$ cat config.mk
export PLATFORM = ihp-sg13g2
export DESIGN_NAME = fifo_synchronous_param_flat
export DESIGN_NICKNAME = d
export VERILOG_FILES = /design/src/rtl/fifo_synchronous_param_if.sv /design/src/rtl/fifo_synchronous_param.sv /design/src/flat_wrapper.sv
export SDC_FILE = /design/constraint.sdc
export NUM_CORES = 1
export LEC_CHECK = 0
export BUFFER_PORTS_ARGS = -buffer_cell sg13g2_buf_4
export CAP_MARGIN = 20
export CORE_MARGIN = 20
export CORE_UTILIZATION = 26
export DETAILED_ROUTE_END_ITERATION = 7
export SLEW_MARGIN = 20
export SYNTH_ARGS = -nofsm -noshare
export SYNTH_HDL_FRONTEND = slang
export SYNTH_SLANG_ARGS = --single-unit
$ cat constraint.sdc
create_clock -name clk -period 1.74 [get_ports clk]
set_clock_uncertainty 0.1 [all_clocks]
set_input_delay 0.087 -clock clk [delete_from_list [all_inputs] [get_ports clk]]
set_output_delay 0.087 -clock clk [all_outputs]
set_load 0.01 [all_outputs]
$ cat src/rtl/fifo_synchronous_param_if.sv
// fifo_synchronous_param_if: producer/consumer bundle for the sync FIFO.
// master drives data_in/we/re/clr_err; slave (the FIFO) returns data and status.
interface fifo_synchronous_param_if #(
  parameter int DATA_WIDTH = 8,
  parameter int ADDR_WIDTH = 3
);
  logic [DATA_WIDTH-1:0] data_in;
  logic                  we;
  logic                  re;
  logic                  clr_err;
  logic [DATA_WIDTH-1:0] data_out;
  logic                  full;
  logic                  almost_full;
  logic                  empty;
  logic                  almost_empty;
  logic [ADDR_WIDTH:0]   count;
  logic                  overflow;
  logic                  underflow;

  modport master (
    output data_in,
    output we,
    output re,
    output clr_err,
    input  data_out,
    input  full,
    input  almost_full,
    input  empty,
    input  almost_empty,
    input  count,
    input  overflow,
    input  underflow
  );

  modport slave (
    input  data_in,
    input  we,
    input  re,
    input  clr_err,
    output data_out,
    output full,
    output almost_full,
    output empty,
    output almost_empty,
    output count,
    output overflow,
    output underflow
  );
endinterface

$ cat src/rtl/fifo_synchronous_param.sv
// fifo_synchronous_param: single-clock FIFO, registered read, count + thresholds.
// Ports: clk, rst (sync, active-high), bus (slave side of the FIFO interface).
module fifo_synchronous_param #(
  parameter int DATA_WIDTH    = 8,
  parameter int ADDR_WIDTH    = 3,
  parameter int AFULL_THRESH  = 6,
  parameter int AEMPTY_THRESH = 2
) (
  input logic clk,
  input logic rst,
  fifo_synchronous_param_if.slave bus
);

  localparam int DEPTH = 1 << ADDR_WIDTH;
  localparam int CW    = ADDR_WIDTH + 1;

  localparam logic [CW-1:0] ONE    = CW'(1);
  localparam logic [CW-1:0] ZERO   = '0;
  localparam logic [CW-1:0] FULL_N = CW'(DEPTH);
  localparam logic [CW-1:0] AF_N   = CW'(AFULL_THRESH);
  localparam logic [CW-1:0] AE_N   = CW'(AEMPTY_THRESH);

  logic [DATA_WIDTH-1:0] mem [DEPTH];

  logic [CW-1:0]         wr_ptr;
  logic [CW-1:0]         rd_ptr;
  logic [CW-1:0]         cnt_q;
  logic [DATA_WIDTH-1:0] dout_q;
  logic                  ovf_q;
  logic                  unf_q;

  logic full_w;
  logic empty_w;
  logic wr_acc;
  logic rd_acc;

  // Flags decode only from the registered count.
  assign full_w  = (cnt_q == FULL_N);
  assign empty_w = (cnt_q == ZERO);

  assign wr_acc = bus.we && !full_w;
  assign rd_acc = bus.re && !empty_w;

  // Storage is not reset; stale words are unreachable after pointers clear.
  always_ff @(posedge clk) begin
    if (wr_acc && !rst) begin
      mem[wr_ptr[ADDR_WIDTH-1:0]] <= bus.data_in;
    end
  end

  always_ff @(posedge clk) begin
    if (rst) begin
      wr_ptr <= ZERO;
    end else if (wr_acc) begin
      wr_ptr <= wr_ptr + ONE;
    end
  end

  always_ff @(posedge clk) begin
    if (rst) begin
      rd_ptr <= ZERO;
      dout_q <= '0;
    end else if (rd_acc) begin
      rd_ptr <= rd_ptr + ONE;
      dout_q <= mem[rd_ptr[ADDR_WIDTH-1:0]];
    end
  end

  always_ff @(posedge clk) begin
    if (rst) begin
      cnt_q <= ZERO;
    end else begin
      unique case (1'b1)
        (wr_acc && !rd_acc): cnt_q <= cnt_q + ONE;
        (rd_acc && !wr_acc): cnt_q <= cnt_q - ONE;
        default:             cnt_q <= cnt_q;
      endcase
    end
  end

  // A new error in the same cycle as clr_err wins.
  always_ff @(posedge clk) begin
    if (rst) begin
      ovf_q <= 1'b0;
      unf_q <= 1'b0;
    end else begin
      if (bus.we && full_w) begin
        ovf_q <= 1'b1;
      end else if (bus.clr_err) begin
        ovf_q <= 1'b0;
      end
      if (bus.re && empty_w) begin
        unf_q <= 1'b1;
      end else if (bus.clr_err) begin
        unf_q <= 1'b0;
      end
    end
  end

  assign bus.data_out     = dout_q;
  assign bus.count        = cnt_q;
  assign bus.full         = full_w;
  assign bus.empty        = empty_w;
  assign bus.almost_full  = (cnt_q >= AF_N);
  assign bus.almost_empty = (cnt_q <= AE_N);
  assign bus.overflow     = ovf_q;
  assign bus.underflow    = unf_q;

endmodule

$ cat src/flat_wrapper.sv
// flat-port wrapper written by rule: the top's interface ports become plain ports
module fifo_synchronous_param_flat 
#(
  parameter int DATA_WIDTH    = 8,
  parameter int ADDR_WIDTH    = 3,
  parameter int AFULL_THRESH  = 6,
  parameter int AEMPTY_THRESH = 2
)
  (clk, rst, bus_data_in, bus_we, bus_re, bus_clr_err, bus_data_out, bus_full, bus_almost_full, bus_empty, bus_almost_empty, bus_count, bus_overflow, bus_underflow);
  fifo_synchronous_param_if #(.DATA_WIDTH(DATA_WIDTH), .ADDR_WIDTH(ADDR_WIDTH)) bus_i ();
  input logic clk;
  input logic rst;
  input wire logic [$bits(bus_i.data_in)-1:0] bus_data_in;
  input wire logic [$bits(bus_i.we)-1:0] bus_we;
  input wire logic [$bits(bus_i.re)-1:0] bus_re;
  input wire logic [$bits(bus_i.clr_err)-1:0] bus_clr_err;
  output wire logic [$bits(bus_i.data_out)-1:0] bus_data_out;
  output wire logic [$bits(bus_i.full)-1:0] bus_full;
  output wire logic [$bits(bus_i.almost_full)-1:0] bus_almost_full;
  output wire logic [$bits(bus_i.empty)-1:0] bus_empty;
  output wire logic [$bits(bus_i.almost_empty)-1:0] bus_almost_empty;
  output wire logic [$bits(bus_i.count)-1:0] bus_count;
  output wire logic [$bits(bus_i.overflow)-1:0] bus_overflow;
  output wire logic [$bits(bus_i.underflow)-1:0] bus_underflow;
  assign bus_i.data_in = bus_data_in;
  assign bus_i.we = bus_we;
  assign bus_i.re = bus_re;
  assign bus_i.clr_err = bus_clr_err;
  assign bus_data_out = bus_i.data_out;
  assign bus_full = bus_i.full;
  assign bus_almost_full = bus_i.almost_full;
  assign bus_empty = bus_i.empty;
  assign bus_almost_empty = bus_i.almost_empty;
  assign bus_count = bus_i.count;
  assign bus_overflow = bus_i.overflow;
  assign bus_underflow = bus_i.underflow;
  fifo_synchronous_param #(.DATA_WIDTH(DATA_WIDTH), .ADDR_WIDTH(ADDR_WIDTH), .AFULL_THRESH(AFULL_THRESH), .AEMPTY_THRESH(AEMPTY_THRESH)) u_core (.clk(clk), .rst(rst), .bus(bus_i));
endmodule
==> results.md, run 1 <==
* Fraction of layout cells with a size suffix above 1 at 0.1283
* CP max stage delay at 0.23 ns
* Number of port buffers at 30
* Fin crit share at 0.8897
* TritonCTS Buffers at 17
* Detailed-route wire length per cell at ~28 um
* Slew margin rel. at 0.7618
* Pin count of the biggest net entering global routing at 17
* Fin util at 0.3417
* Setup TNS at 0 ns
* Failing checks: fanout limit
* Num ports at 31
* PD cells at around 670 nW/um^2
* Remaining DRCs at 0
* Crit path max-delay family: simple AND/OR/NAND/NOR gates
* Synthesis Warnings at 1
* CP Depth at 7
* Critical path class: flip-flop to flip-flop
* Post-Synthesis Cells at 295
* Area post-placement at 8170 sq um
* FF-to-FF path depth at 7
* Synth cell types at 30
* Row count at 43
* CP bufs+invs at 2
* Setup violators final at 0
* WL final at between 10000 and 15000 um
* Synth area leader: dfrbpq_1
* Run status: finished with violations
* GRT Total Usage at 0.04257
* Crit. End Element: flip-flop
* Most used cell, CP: buf_1
* Syn Area/Cell at about 24 sq um
* Net count, final at 455
* Critical path required time at 1.80 ns
* Pins Over Slew Limit at 0
* Wire length on Metal3 at roughly 5700 um
* Core Footprint at between 20000 and 30000 sq um
* Most frequent cells in the layout: dfrbpq_1, tiehi, mux2_1
* Leakage at approximately 1200 nW
* Final hold vios at 0
* Post-cts sizing count at 0
* Max-fanout violation count at 1
* Post-Layout Inst Area at between 9000 and 10000 sq um
* Top Layer Used: Metal4
* Cell area after synthesis at 7169 sq um
* Seq/Total Area, Yosys at 0.5740
* WL Metal2 at 6967 um
* Max clock buf depth at 2
* Die H at between 200 and 250 um
* Hold Crit Class: flip-flop to flip-flop
* Worst Tran Pin Value at 0.5973 ns
* Die Width at slightly above 200 um
* # diodes at 0
* Area fraction of the dominant cell type after synthesis at 0.5740
* Vias in the first global route at 2869
* Initial Util at 0.2663
* Tapcells at 0
* Fin crit period at 1.548 ns
* Via count at 2578
* Global route overflow at 0
* Synth Flop Type: dfrbpq_1
* Synthesis-stage register bit count at 84
* CTS tree: built
* Worst-path fanout max at 6
* CP arrival at 1.61 ns
* Vias/cell at approximately 5.7
* H-tree levels at 4
* Metal4 wire length at between 100 and 150 um
* Hpwl dp at a little over 9000 um
* Worst ir drop on vdd at between 7 and 8 mV
* Root buffer cell: buf_8
* Cells along the critical path: buf_1, nor4_2, nor2_1, nand2_1, buf_1, o21ai_1, nor3_1
* GPL Wtd Cong at approximately 0.46
* Fmax at about 0.65 GHz
* RSZ-0062 raised after global routing: no
* Slowest cell on crit path: nor4_2
* CTS clk-pin slew, worst paths at ~0.030 ns
* Iter 0 DRT Violations at 117
* ANT nets after route at 0
* Reg-to-reg endpoint: u_core.bus.data_out[3]$_SDFFE_PP0P_
* First-pass GRT wire length at just under 20000 um
* Initial antenna violation count at 0
* Critical Path Source Type: flip-flop
* Reg2reg start: u_core.bus.count[0]$_SDFFE_PP0P_
* Clock latency on the worst-skew pair at roughly 0.30 ns
* 1st-pass router iterations at 4
* Crit path to: u_core.bus.data_out[3]$_SDFFE_PP0P_
* Area delta synth->final at 28.30%
* Top post-synthesis cells by area: dfrbpq_1, mux2_1, mux4_1, nand2b_1, nor2_1
* Die area at 42450 sq um
* Max-Cap Viols at 0
* CTS sink count at 84
* R2R Setup Slk at roughly 0.19 ns
* Start point of the critical path: u_core.bus.count[0]$_SDFFE_PP0P_
## registers in the layout, summed over array words and instances, names as in the netlist
name,cells
u_core.bus.underflow,1
u_core.wr_ptr,3
u_core.bus.data_out,8
u_core.mem,64
u_core.bus.overflow,1
u_core.rd_ptr,3
u_core.bus.count,4
## worst reg2reg max path: stages, from the launching register on
cell and delay [ns]:
dfrbpq_1 0.18, buf_1 0.11, nor4_2 0.23, nor2_1 0.21, nand2_1 0.15, buf_1 0.21
o21ai_1 0.11, nor3_1 0.11
## cells by family after synthesis
kind of cell / synth area share
other cells: 0.001012
compound gates: 0.03845
buf+inv: 0.03392
simple gates: 0.09542
mux: 0.2470
xor+xnor: 0.01012
flops: 0.5740
## final cells by class
| class | count | area, sq um |
|---|---|---|
| clock inverter | 12 | 65.32 |
| multi-input combinational | 185 | 2803 |
| sequential | 84 | 4115 |
| clock buffer | 17 | 749.3 |
| tie | 84 | 609.6 |
| inverter | 6 | 32.66 |
| timing repair buffer | 64 | 821.9 |
| fill | 1689 | 17720 |
## metal layers
layer / vias up / GRT usage
Metal5: - / 0
Metal4: 0 / 0
Metal3: 22 / 0.06962
Metal2: 1188 / 0.1045
Metal1: 1368 / -
## how the worst min path moves through the flow
stage	from	endpoint	slack [ns]	cells past startpoint
floorplan	bus_re	u_core.bus.underflow$_SDFFE_PP0P_	0.10	2
global route	u_core.bus.data_out[4]$_SDFFE_PP0P_	u_core.bus.data_out[4]$_SDFFE_PP0P_	0.22	2
finish	u_core.bus.data_out[4]$_SDFFE_PP0P_	u_core.bus.data_out[4]$_SDFFE_PP0P_	0.21	2
global placement	u_core.bus.data_out[1]$_SDFFE_PP0P_	u_core.bus.data_out[1]$_SDFFE_PP0P_	0.20	2
CTS	u_core.bus.data_out[6]$_SDFFE_PP0P_	u_core.bus.data_out[6]$_SDFFE_PP0P_	0.21	2
detailed placement	u_core.bus.data_out[6]$_SDFFE_PP0P_	u_core.bus.data_out[6]$_SDFFE_PP0P_	0.20	2
## repair_timing
item                                   in CTS  in global routing
endpoints found under the hold margin      70                  0
setup buffers                               0                  0
hold buffers                               13                  0
## synthesized netlist by cell type (2+ instances only)
cell and instances:
a22oi_1 4, inv_1 6, dfrbpq_1 84, buf_2 9, buf_8 3, mux2_1 64
nor4_1 2, nand2_1 5, nor3_1 11, or2_1 4, o21ai_1 12, nand3_1 3
nor4_2 3, buf_1 6, a21oi_1 9, mux4_1 16, nor2_2 2, nand3b_1 4
a221oi_1 2, nand2b_1 16, xor2_1 2, xnor2_1 3, nor2_1 18
## per-stage QoR
| step | hold WS (ns) | instances | worst slack (ns) | power [W] |
|---|---|---|---|---|
| 2_1_floorplan | 0.1013 | 378 | 0.4042 | 0.003869 |
| 3_5_place_dp | 0.2030 | 410 | 0.1823 | 0.004163 |
| 4_1_cts | 0.2116 | 452 | 0.1584 | 0.006238 |
| 5_1_grt | 0.2197 | 452 | 0.02048 | 0.006415 |
| 3_3_place_gp | 0.2039 | 410 | 0.2042 | 0.004138 |
| 6_report | 0.2082 | 452 | 0.1919 | 0.006189 |
## power by group
group          total, W  internal, W  switching, W
sequential      0.00328      0.00314      0.000145
combinational  0.000875     0.000536      0.000339
clock           0.00203      0.00140      0.000636
Power figures use the tool's default switching activity.
==> run 2: changes to the inputs <==
==> constraint.sdc (replaced) <==
create_clock -name clk -period 1.74 [get_ports clk]
set_clock_uncertainty 0.1 [all_clocks]
set_input_delay 0 -clock clk [delete_from_list [all_inputs] [get_ports clk]]
set_output_delay 0 -clock clk [all_outputs]
set_load 0.01 [all_outputs]
==> run 2 against run 1 <==
  * The flow still finishes with violations (fanout limit)
  * Register-to-register slack about the same
  * Critical path type unchanged
  * Largest cell class unchanged
  * Sequential power about the same
  * Cell area unchanged
==> results.md, run 2 (synthesized netlist as in run 1, its figures left out) <==
* GPL Wtd Cong at ~0.46
* Clock latency on the worst-skew pair at approximately 0.30 ns
* Failing checks: fanout limit
* Start point of the critical path: u_core.bus.count[0]$_SDFFE_PP0P_
* Final Power at just over 0.006 W
* Fmax at 0.6481 GHz
* Post-cts sizing count at 0
* Reg2reg start: u_core.bus.count[0]$_SDFFE_PP0P_
* Global route overflow at 0
* Worst-path fanout max at 6
* H-tree levels at 4
* TritonCTS Buffers at 17
* PD cells at about 670 nW/um^2
* GRT Total Usage at 0.04257
* Hold Crit Class: flip-flop to flip-flop
* Pins Over Slew Limit at 0
* Leakage at between 1000 and 1500 nW
* Row count at 43
* Pin count of the biggest net entering global routing at 17
* R2R Setup Slk at about 0.20 ns
* First-pass GRT wire length at 19860 um
* WL final at 12810 um
* Net count, final at about 460
* Reg-to-reg endpoint: u_core.bus.data_out[3]$_SDFFE_PP0P_
* ANT nets after route at 0
* Via count at 2576
* Root buffer cell: buf_8
* Crit path to: u_core.bus.data_out[3]$_SDFFE_PP0P_
* CTS clk-pin slew, worst paths at about 0.03 ns
* Detailed-route wire length per cell at ~28 um
* Hpwl dp at 9323 um
* Setup TNS at 0 ns
* Critical path class: flip-flop to flip-flop
* Slew margin rel. at 0.7610
* CTS tree: built
* CTS Hold Bufs at 13
* CTS sink count at 84
* 1st-pass router iterations at 4
* Die Width at approximately 210 um
* Crit. End Element: flip-flop
* Critical path required time at roughly 1.8 ns
* Area delta synth->final at 28.30%
* Largest register FFs at 64
* Worst ir drop on vdd at about 8 mV
* Number of port buffers at 30
* Initial Util at 0.2663
* Max-Cap Viols at 0
* Worst Tran Pin Value at ~0.6 ns
* FF-to-FF path depth at 7
* Max clock buf depth at 2
* Run status: finished with violations
* Post-CTS Setup Bufs at 0
* Fin crit share at 0.8868
* Iter 0 DRT Violations at about 120
* Remaining DRCs at 0
* RSZ-0062 raised after global routing: no
* Setup violators final at 0
* Core Footprint at roughly 27000 sq um
* Vias/cell at about 5.7
* Most frequent cells in the layout: dfrbpq_1, tiehi, mux2_1
* Max-fanout violation count at 1
* Tapcells at 0
* Vias in the first global route at about 2900
* # diodes at 0
* Die H at just over 200 um
* Initial antenna violation count at 0
* Num ports at 31
* Final hold vios at 0
* Post-Layout Inst Area at 9197 sq um
* Fraction of layout cells with a size suffix above 1 at 0.1283
* Die area at 42450 sq um
* Area post-placement at just over 8000 sq um
* Critical Path Source Type: flip-flop
* Fin crit period at about 1.5 ns
* CP arrival at between 1.5 and 2 ns
[run 2: critical path, cell delays in order, from the launching register on]
cell	delay (ns)
dfrbpq_1	0.18
buf_1	0.11
nor4_2	0.23
nor2_1	0.21
nand2_1	0.15
buf_1	0.20
o21ai_1	0.11
nor3_1	0.11
[run 2: worst min-delay path by stage]
stage | startpoint | cells past startpoint | slack, ns | endpoint
finish | u_core.bus.data_out[4]$_SDFFE_PP0P_ | 2 | 0.21 | u_core.bus.data_out[4]$_SDFFE_PP0P_
floorplan | bus_re | 2 | 0.01 | u_core.bus.underflow$_SDFFE_PP0P_
global placement | bus_re | 3 | 0.12 | u_core.bus.underflow$_SDFFE_PP0P_
detailed placement | bus_data_in[0] | 2 | 0.13 | u_core.mem[3][0]$_DFFE_PP_
global route | bus_data_in[1] | 3 | 0.17 | u_core.mem[7][1]$_DFFE_PP_
CTS | bus_data_in[1] | 3 | 0.20 | u_core.mem[0][1]$_DFFE_PP_
[run 2: per-layer routing]
layer,vias to the layer above,routed length (um),global-route usage
Metal3,25,5738,0.06962
Metal1,1367,-,-
Metal4,0,118,0
Metal5,-,0,0
Metal2,1184,6954,0.1045
[run 2: metrics by stage]
step	worst slack (ns)	utilization	instances	hold slack, ns
2_1_floorplan	0.4042	-	378	0.01432
3_3_place_gp	0.2042	0.3035	410	0.1234
3_5_place_dp	0.1823	0.3035	410	0.1288
4_1_cts	0.1584	0.3417	452	0.1956
5_1_grt	0.02048	0.3417	452	0.1750
6_report	0.1970	0.3417	452	0.2082
[run 2: cell type report]
class	instances	area, sq um
multi-input combinational	185	2803
sequential	84	4115
clock inverter	12	65.32
timing repair buffer	64	821.9
fill	1689	17720
tie	84	609.6
inverter	6	32.66
clock buffer	17	749.3
[run 2: where the power goes]
| part | total, W | switching [W] | internal [W] |
|---|---|---|---|
| clock | 0.00203 | 0.000636 | 0.00140 |
| sequential | 0.00328 | 0.000145 | 0.00314 |
| combinational | 0.000875 | 0.000339 | 0.000536 |
==> run 3: changes to the inputs <==
--- a/config.mk
+++ b/config.mk
@@ -6,10 +6,12 @@
 export NUM_CORES = 1
 export LEC_CHECK = 0
 export BUFFER_PORTS_ARGS = -buffer_cell sg13g2_buf_4
-export CAP_MARGIN = 20
+export CELL_PAD_IN_SITES_DETAIL_PLACEMENT = 1
+export CELL_PAD_IN_SITES_GLOBAL_PLACEMENT = 2
 export CORE_MARGIN = 20
 export CORE_UTILIZATION = 26
 export DETAILED_ROUTE_END_ITERATION = 7
+export PLACE_DENSITY_LB_ADDON = 0.1
 export SLEW_MARGIN = 20
 export SYNTH_ARGS = -nofsm -noshare
 export SYNTH_HDL_FRONTEND = slang
==> run 3 against run 2 <==
  * The run still ends with fanout limit unresolved
  * Register-to-register slack better by 0.06 ns
  * Final cell count grew 0.66%
  * Combinational power rose by 1%
  * Flip-flop and latch count unchanged
  * Maximum frequency increased by 3.9%
  * Core utilization is 0.20 points higher
  * Setup slack gained 0.057 ns
  * First-iteration DRC count fell by 33%
  * Non-clock buffer count is 3 higher
  * Via count is 1.6% lower
==> results.md, run 3 (synthesized netlist as in run 1, its figures left out) <==
* Run status: finished with violations
* Failing checks: fanout limit
* Sw Share at 0.1846
* PD cells at ~670 nW/um^2
* Die Width at 206.0 um
* Row count at 43
* CTS tree: built
* Via count at ~2500
* Critical path class: flip-flop to flip-flop
* Fraction of layout cells with a size suffix above 1 at 0.1319
* Clock latency on the worst-skew pair at a little under 0.3 ns
* Most frequent cells in the layout: dfrbpq_1, tiehi, mux2_1
* Num ports at 31
* Net count, final at ~460
* Final hold vios at 0
* Wire length on Metal3 at 6737 um
* Sw Pwr at about 0.0011 W
* 1st-pass router iterations at 4
* Area delta synth->final at 29.06%
* Largest register FFs at between 60 and 70
* RSZ-0062 raised after global routing: no
* Int Pwr at slightly above 0.005 W
* TritonCTS Buffers at 17
* Critical Path Source Type: flip-flop
* Leakage at between 1000 and 1500 nW
* Max-Cap Viols at 0
* Worst ir drop on vdd at between 6 and 7 mV
* Root buffer cell: buf_8
* Post-cts sizing count at 0
* Slew margin rel. at 0.7759
* Vias in the first global route at around 2900
* Crit. End Element: flip-flop
* Tapcells at 0
* WL Metal2 at 7194 um
* Fmax at between 0.6 and 0.7 GHz
* Post-CTS Setup Bufs at 0
* Setup TNS at 0 ns
* Worst-path fanout max at 8
* Area post-placement at between 8000 and 9000 sq um
* Remaining DRCs at 0
* Number of port buffers at 30
* GPL Wtd Cong at around 0.47
* Fin crit period at between 1 and 1.5 ns
* Area of the multi-input gates at ~2800 sq um
* First-pass GRT wire length at 20840 um
* Power share of the clock group at 0.331
* Sequential power share at 0.527
* Filler cells at ~1800
* Hpwl dp at approximately 10000 um
* Pins Over Slew Limit at 0
* Die H at approximately 200 um
* Worst Tran Pin Value at approximately 0.56 ns
* Global route overflow at 0
* Detailed-route wire length per cell at about 31 um
* GRT Total Usage at 0.04606
* CTS clk-pin slew, worst paths at about 0.030 ns
* Fin crit share at 0.8539
* CP arrival at ~1.6 ns
* Die area at around 42000 sq um
* Hold Crit Class: input port to flip-flop
* Vias/cell at 5.574
* Post-Layout Inst Area at around 9300 sq um
* CTS sink count at 84
* WL final at between 10000 and 15000 um
* Critical path required time at 1.81 ns
* Iter 0 DRT Violations at slightly below 80
* Setup violators final at 0
* H-tree levels at 4
* Initial Util at 0.2663
* Initial antenna violation count at 0
* # diodes at 0
* Core Footprint at 26920 sq um
* Pin count of the biggest net entering global routing at 17
* Combinational share of power at 0.142
* Register Area at 4115 sq um
* Max-fanout violation count at 1
* Metal4 wire length at ~8 um
* Max clock buf depth at 2
* ANT nets after route at 0
run 3: final cells by class:
class | instances | share of cell area
sequential | 84 | 0.4448
multi-input combinational | 185 | 0.3030
timing repair buffer | 67 | 0.09472
clock buffer | 17 | 0.08100
tie | 84 | 0.06590
clock inverter | 12 | 0.007060
inverter | 6 | 0.003530
run 3: worst paths after layout:
check	startpoint	to	slack (ns)	cells after the start
worst max-delay path	u_core.bus.count[1]$_SDFFE_PP0P_	u_core.mem[1][0]$_DFFE_PP_	0.25	5
worst max register to register	u_core.bus.count[1]$_SDFFE_PP0P_	u_core.mem[1][0]$_DFFE_PP_	0.25	5
worst min-delay path	rst	u_core.bus.overflow$_SDFFE_PP0P_	0.14	3
worst min register to register	u_core.bus.data_out[6]$_SDFFE_PP0P_	u_core.bus.data_out[6]$_SDFFE_PP0P_	0.21	2
run 3: what timing repair did:
item / CTS / global route
hold buffers: 13 / 0
hold endpoints to repair: 76 / 0
endpoints found under the setup margin: 0 / 0
run 3: power by group through the flow:
stage	Combinational (W)	Sequential, W	Clock, W
2_1_floorplan	0.000605	0.00326	0
3_3_place_gp	0.000883	0.00331	0
3_5_place_dp	0.000882	0.00331	0
4_1_cts	0.000910	0.00328	0.00210
5_1_grt	0.000982	0.00331	0.00218
6_report	0.000886	0.00328	0.00206
run 3: critical path, cell delays in order (launching register included):
cell	delay, ns
dfrbpq_1	0.21
nor3_2	0.06
nand2_2	0.05
and3_1	0.21
nand3b_1	0.50
mux2_1	0.24
run 3: routing by layer:
metal   part of all wire  GRT usage
Metal2              0.52     0.1034
Metal3              0.48    0.08275
Metal4           0.00057          0
Metal5                 0          0
run 3: metrics by stage:
stage	std cells	utilization	hold WS, ns	setup slack (ns)	power (W)
after CTS	455	0.3437	0.1287	0.2034	0.006295
final	455	0.3437	0.1404	0.2542	0.006219
after detailed placement	413	0.3056	0.07077	0.2253	0.004189
after floorplan	378	-	0.01432	0.4042	0.003869
after global placement	413	0.3056	0.06440	0.2150	0.004192
after global routing	455	0.3437	0.1374	0.1220	0.006471
